[src/rtl/serial_add_ovf_nch.sv]
// NCH-lane LSB-first serial adder with per-lane word overflow.
// All lanes share one bit counter and one IDLE/RUN FSM; each lane keeps its
// own carry, registered sum bit and overflow flag.
module serial_add_ovf_nch #(
  parameter int unsigned NCH    = 2,
  parameter int unsigned WORD_W = 8,
  parameter int unsigned SIGNED = 0,
  localparam int unsigned CNT_W = (WORD_W > 1) ? $clog2(WORD_W) : 1
) (
  input  logic             clock,
  input  logic             reset_n,
  input  logic             clear,
  input  logic             in_valid,
  input  logic [NCH-1:0]   line_a,
  input  logic [NCH-1:0]   line_b,
  output logic [NCH-1:0]   outp,
  output logic             outp_valid,
  output logic             word_done,
  output logic [NCH-1:0]   overflw,
  output logic [CNT_W-1:0] bit_idx
);

  localparam logic [CNT_W-1:0] LAST_IDX = CNT_W'(WORD_W - 1);

  typedef enum logic {
    IDLE = 1'b0,
    RUN  = 1'b1
  } state_t;

  state_t           state_q, state_d;
  logic [CNT_W-1:0] cnt_q, cnt_d;
  logic [NCH-1:0]   carry_q, carry_d;
  logic [NCH-1:0]   outp_q, outp_d;
  logic [NCH-1:0]   ovf_q, ovf_d;
  logic             vld_q, vld_d;
  logic             done_q, done_d;

  logic [NCH-1:0]   sum_bits;
  logic [NCH-1:0]   carry_out;
  logic [NCH-1:0]   ovf_word;
  logic             last_bit;

  // Per-lane full-adder slice and word-end overflow candidate.
  always_comb begin
    sum_bits  = line_a ^ line_b ^ carry_q;
    carry_out = (line_a & line_b) | (line_a & carry_q) | (line_b & carry_q);
    if (SIGNED != 0) begin
      ovf_word = carry_q ^ carry_out;
    end else begin
      ovf_word = carry_out;
    end
    last_bit = (cnt_q == LAST_IDX);
  end

  // Next-state logic: clear wins over in_valid; a stalled cycle holds everything
  // except the one-cycle pulses.
  always_comb begin
    state_d = state_q;
    cnt_d   = cnt_q;
    carry_d = carry_q;
    outp_d  = outp_q;
    ovf_d   = ovf_q;
    vld_d   = 1'b0;
    done_d  = 1'b0;

    if (clear) begin
      state_d = IDLE;
      cnt_d   = '0;
      carry_d = '0;
    end else if (in_valid) begin
      outp_d = sum_bits;
      vld_d  = 1'b1;
      unique case (state_q)
        IDLE, RUN: begin
          // With WORD_W==1 the counter sits at LAST_IDX while IDLE, so bit 0
          // completes the word and the FSM never enters RUN.
          if (last_bit) begin
            state_d = IDLE;
            cnt_d   = '0;
            carry_d = '0;
            ovf_d   = ovf_word;
            done_d  = 1'b1;
          end else begin
            state_d = RUN;
            cnt_d   = cnt_q + CNT_W'(1);
            carry_d = carry_out;
          end
        end
        default: begin
          state_d = IDLE;
          cnt_d   = '0;
          carry_d = '0;
        end
      endcase
    end
  end

  // State and output registers with asynchronous active-low reset.
  always_ff @(posedge clock or negedge reset_n) begin
    if (!reset_n) begin
      state_q <= IDLE;
      cnt_q   <= '0;
      carry_q <= '0;
      outp_q  <= '0;
      ovf_q   <= '0;
      vld_q   <= 1'b0;
      done_q  <= 1'b0;
    end else begin
      state_q <= state_d;
      cnt_q   <= cnt_d;
      carry_q <= carry_d;
      outp_q  <= outp_d;
      ovf_q   <= ovf_d;
      vld_q   <= vld_d;
      done_q  <= done_d;
    end
  end

  assign outp       = outp_q;
  assign outp_valid = vld_q;
  assign word_done  = done_q;
  assign overflw    = ovf_q;
  assign bit_idx    = cnt_q;

endmodule

[config.mk]
export PLATFORM = ihp-sg13g2
export DESIGN_NAME = serial_add_ovf_nch
export DESIGN_NICKNAME = d
export VERILOG_FILES = /design/src/rtl/serial_add_ovf_nch.sv
export SDC_FILE = /design/constraint.sdc
export NUM_CORES = 1
export LEC_CHECK = 0
export ABC_AREA = 1
export BUFFER_PORTS_ARGS = -buffer_cell sg13g2_buf_2
export CORE_AREA = 20 20 83 86
export DETAILED_ROUTE_END_ITERATION = 7
export DIE_AREA = 0 0 103 106
export SLEW_MARGIN = 20
export SYNTH_ARGS = -nofsm -noshare
export SYNTH_HDL_FRONTEND = slang
export SYNTH_SLANG_ARGS = --single-unit
export TNS_END_PERCENT = 20
[constraint.sdc]
create_clock -name clock -period 0.8 [get_ports clock]
set_input_delay 0.04 -clock clock [delete_from_list [all_inputs] [get_ports clock]]
set_output_delay 0.04 -clock clock [all_outputs]
set_load 0.01 [all_outputs]
==> results_dict.tcl <==
set metrics [dict create \
    routed_via_density 4.96 \
    ys_types 10 \
    grt_pass1_wl_mm 2.84 \
    path_max_fanout 5 \
    cts_tree "built" \
    min_period_ps 742 \
    synth.largest_area_cell "dfrbpq_1" \
    ys_warn_count 1 \
    grt_max_degree 9 \
    ys.flop_type "dfrbpq_1" \
    wl_mm 1.86 \
    clockBufferDepth 2 \
    switching_share_pct 17.7 \
    syn_inst 66 \
    crit_arrival_ps 780 \
    synth_seq_cells 11 \
    synth.avg_cell_area_um2 14.6 \
    critPathSlowestCell "dfrbpq_2" \
    insertion_delay_ps 170 \
    seq_power_share_pct 71.9 \
    dp_hpwl_mm 1.38 \
    crit_start "bit_idx[0]" \
    drv_fanout 0 \
    worstPathRequired_ps 840 \
    netlist_area_um2 962 \
    hp-class "input pin to async pin" \
    worstReg2RegStart "bit_idx[0]" \
    gr-total-overflow 0 \
    worst_pin_slew_ps 138 \
    report.final.slew_viol_count 0 \
    cap_viol_max_count 0 \
    worstSetupStartpointType "flip-flop" \
    io_buffer_count 16 \
    crit_type "flip-flop to flip-flop" \
    wl_per_cell_um 20.0 \
    die_y_um 106 \
    power.internal_uw 902 \
    crit_chain "nand2_2 -> inv_2 -> nand2_2 -> nor2_2 -> nand2_1 -> o21ai_1" \
    nNetsFinal 102 \
    clock.fmax_ghz 1.35 \
    drt_iter0_drc 38 \
    area_delta_synth_final_pct 25.3 \
    place_ws_ps 55.8 \
    finalSetupViolations 0 \
    clkPwrFrac_pct 17.8 \
    clock_sink_count 11 \
    synthTopCellsByArea "dfrbpq_1, nand2_1, inv_1, nand3_1, a21oi_1" \
    power-per-cell-area_mw_per_mm2 910 \
    max-vdd-ir-drop_uv 4400 \
    first_pass_iters 4 \
    cts_buffers 3 \
    combPwrFrac_pct 10.3 \
    vias 461 \
    final.setup_skew_ps 9.25 \
    max_stage_delay_ps 210 \
    initial_core_util_pct 25.5 \
    yosysMostFrequentCell "nand2_1" \
    power_switching_uw 194 \
    max_slew_margin_pct 94.5 \
    ant_nets 0 \
    die_area_mm2 0.0109 \
    rsz0062_at_grt "no" \
    endpoint_kind "flip-flop" \
    tns_ps 0 \
    rows 16 \
    antenna_found_initial 0 \
    synth_top_cell_area_share_pct 56.0 \
    grt_pass1_vias 480 \
    cts.clk_slew.worst_paths_ps 70 \
    netlist_top_cells_count "nand2_1, dfrbpq_1, inv_1" \
    cts_root_buf "buf_2" \
    ys_seq_area_share_pct 56.0 \
    fp.dieW_um 103 \
    syn_nets 74 \
    setup_ws_ps 58.3 \
    reg2reg_slack_ps 60 \
    drc_errors 0 \
    htreeDepth 1 \
    nWellTaps 0 \
    post-route-period-util_pct 92.7 \
    power.leakage_uw 0.163 \
    drive_above_1_share_pct 32.3 \
    num_antenna_cells 0 \
    crit_top_cell "nand2_2" \
    track_usage_pct 2.48 \
    num-fill-cells 266 \
    core_mm2 0.00377 \
    ios 17 \
    status "finished clean" \
    place_congestion 0.512 \
    finalHoldViolCount 0 \
]
state kept, by name, indices dropped and copies added, names as in the netlist:
name	count
carry_q	2
overflw	2
outp	2
word_done	1
bit_idx	3
outp_valid	1
critical path, delay by kind of cell (launching register included):
family | cells | cell delay [ps]
AND/OR/NAND/NOR | 4 | 320
flip-flops | 1 | 210
buffers and inverters | 1 | 40
AO/OA/AOI/OAI | 1 | 40
logic make-up (layout without fill, tap and decap cells):
kind of cell / count (synthesis) / after routing / share of synthesized area [%]
simple gates: 34 / 34 / 27.9
buf+inv: 13 / 40 / 8.49
flops: 11 / 11 / 56.0
compound gates: 8 / 8 / 7.55
power by group through the flow:
stage | combinational [µW] | clock [µW] | sequential (µW)
6_report | 113 | 195 | 788
5_1_grt | 130 | 218 | 789
4_1_cts | 111 | 198 | 786
3_5_place_dp | 109 | 0 | 799
3_3_place_gp | 108 | 0 | 798
2_1_floorplan | 45.0 | 0 | 803
path summary, 6_finish.rpt:
path / cells after the start / end
max: 6 / overflw[0]
min: 1 / bit_idx[1]
max reg2reg: 6 / overflw[0]
min reg2reg: 2 / outp[1]
max in group asynchronous: 2 / overflw[1]
min in group clock: 4 / bit_idx[2]
final cells by class:
cell class | instances | area [µm²] | area share [%]
multi-input combinational | 42 | 348 | 28.9
timing repair buffer | 23 | 198 | 16.4
clock buffer | 3 | 27.2 | 2.26
clock inverter | 1 | 5.44 | 0.452
sequential | 11 | 543 | 45.0
inverter | 13 | 83.5 | 6.93
routing by layer:
layer / share of wire (%) / vias up / global-route usage [%] / routed length (µm)
Metal5: 0 / - / 0 / 0
Metal2: 51 / 189 / 5.84 / 955
Metal3: 48 / 7 / 4.28 / 882
Metal4: 1.0 / 0 / 0 / 19
Metal1: - / 265 / - / -
per-stage QoR:
| step | total power, µW | std cells | cell area, µm² | util [%] | hold slack, ps |
|---|---|---|---|---|---|
| 4_1_cts | 1090 | 88 | 1160 | 30.6 | 56.6 |
| 3_5_place_dp | 908 | 84 | 1120 | 29.8 | 236 |
| 6_report | 1100 | 93 | 1200 | 31.9 | 61.2 |
| 3_3_place_gp | 906 | 84 | 1120 | 29.8 | 237 |
| 2_1_floorplan | 848 | 66 | 962 | - | 131 |
| 5_1_grt | 1140 | 93 | 1200 | 31.9 | 47.6 |
cells in the final DEF, fill, tap and decap left out:
cell type / n
nand2_1: 22
buf_2: 20
inv_1: 11
dfrbpq_1: 9
nand3_1: 6
buf_1: 6
o21ai_1: 4
a21oi_1: 4
nand2_2: 3
inv_4: 2
nor2_2: 2
dfrbpq_2: 2
nor2_1: 1
inv_2: 1
what timing repair did:
action / 4_1_cts / 5_1_grt
gates resized for setup: 0 / 5
hold buffers: 0 / 0
setup buffers: 0 / 5
setup endpoints to repair: 0 / 2
Power figures use the tool's default switching activity.
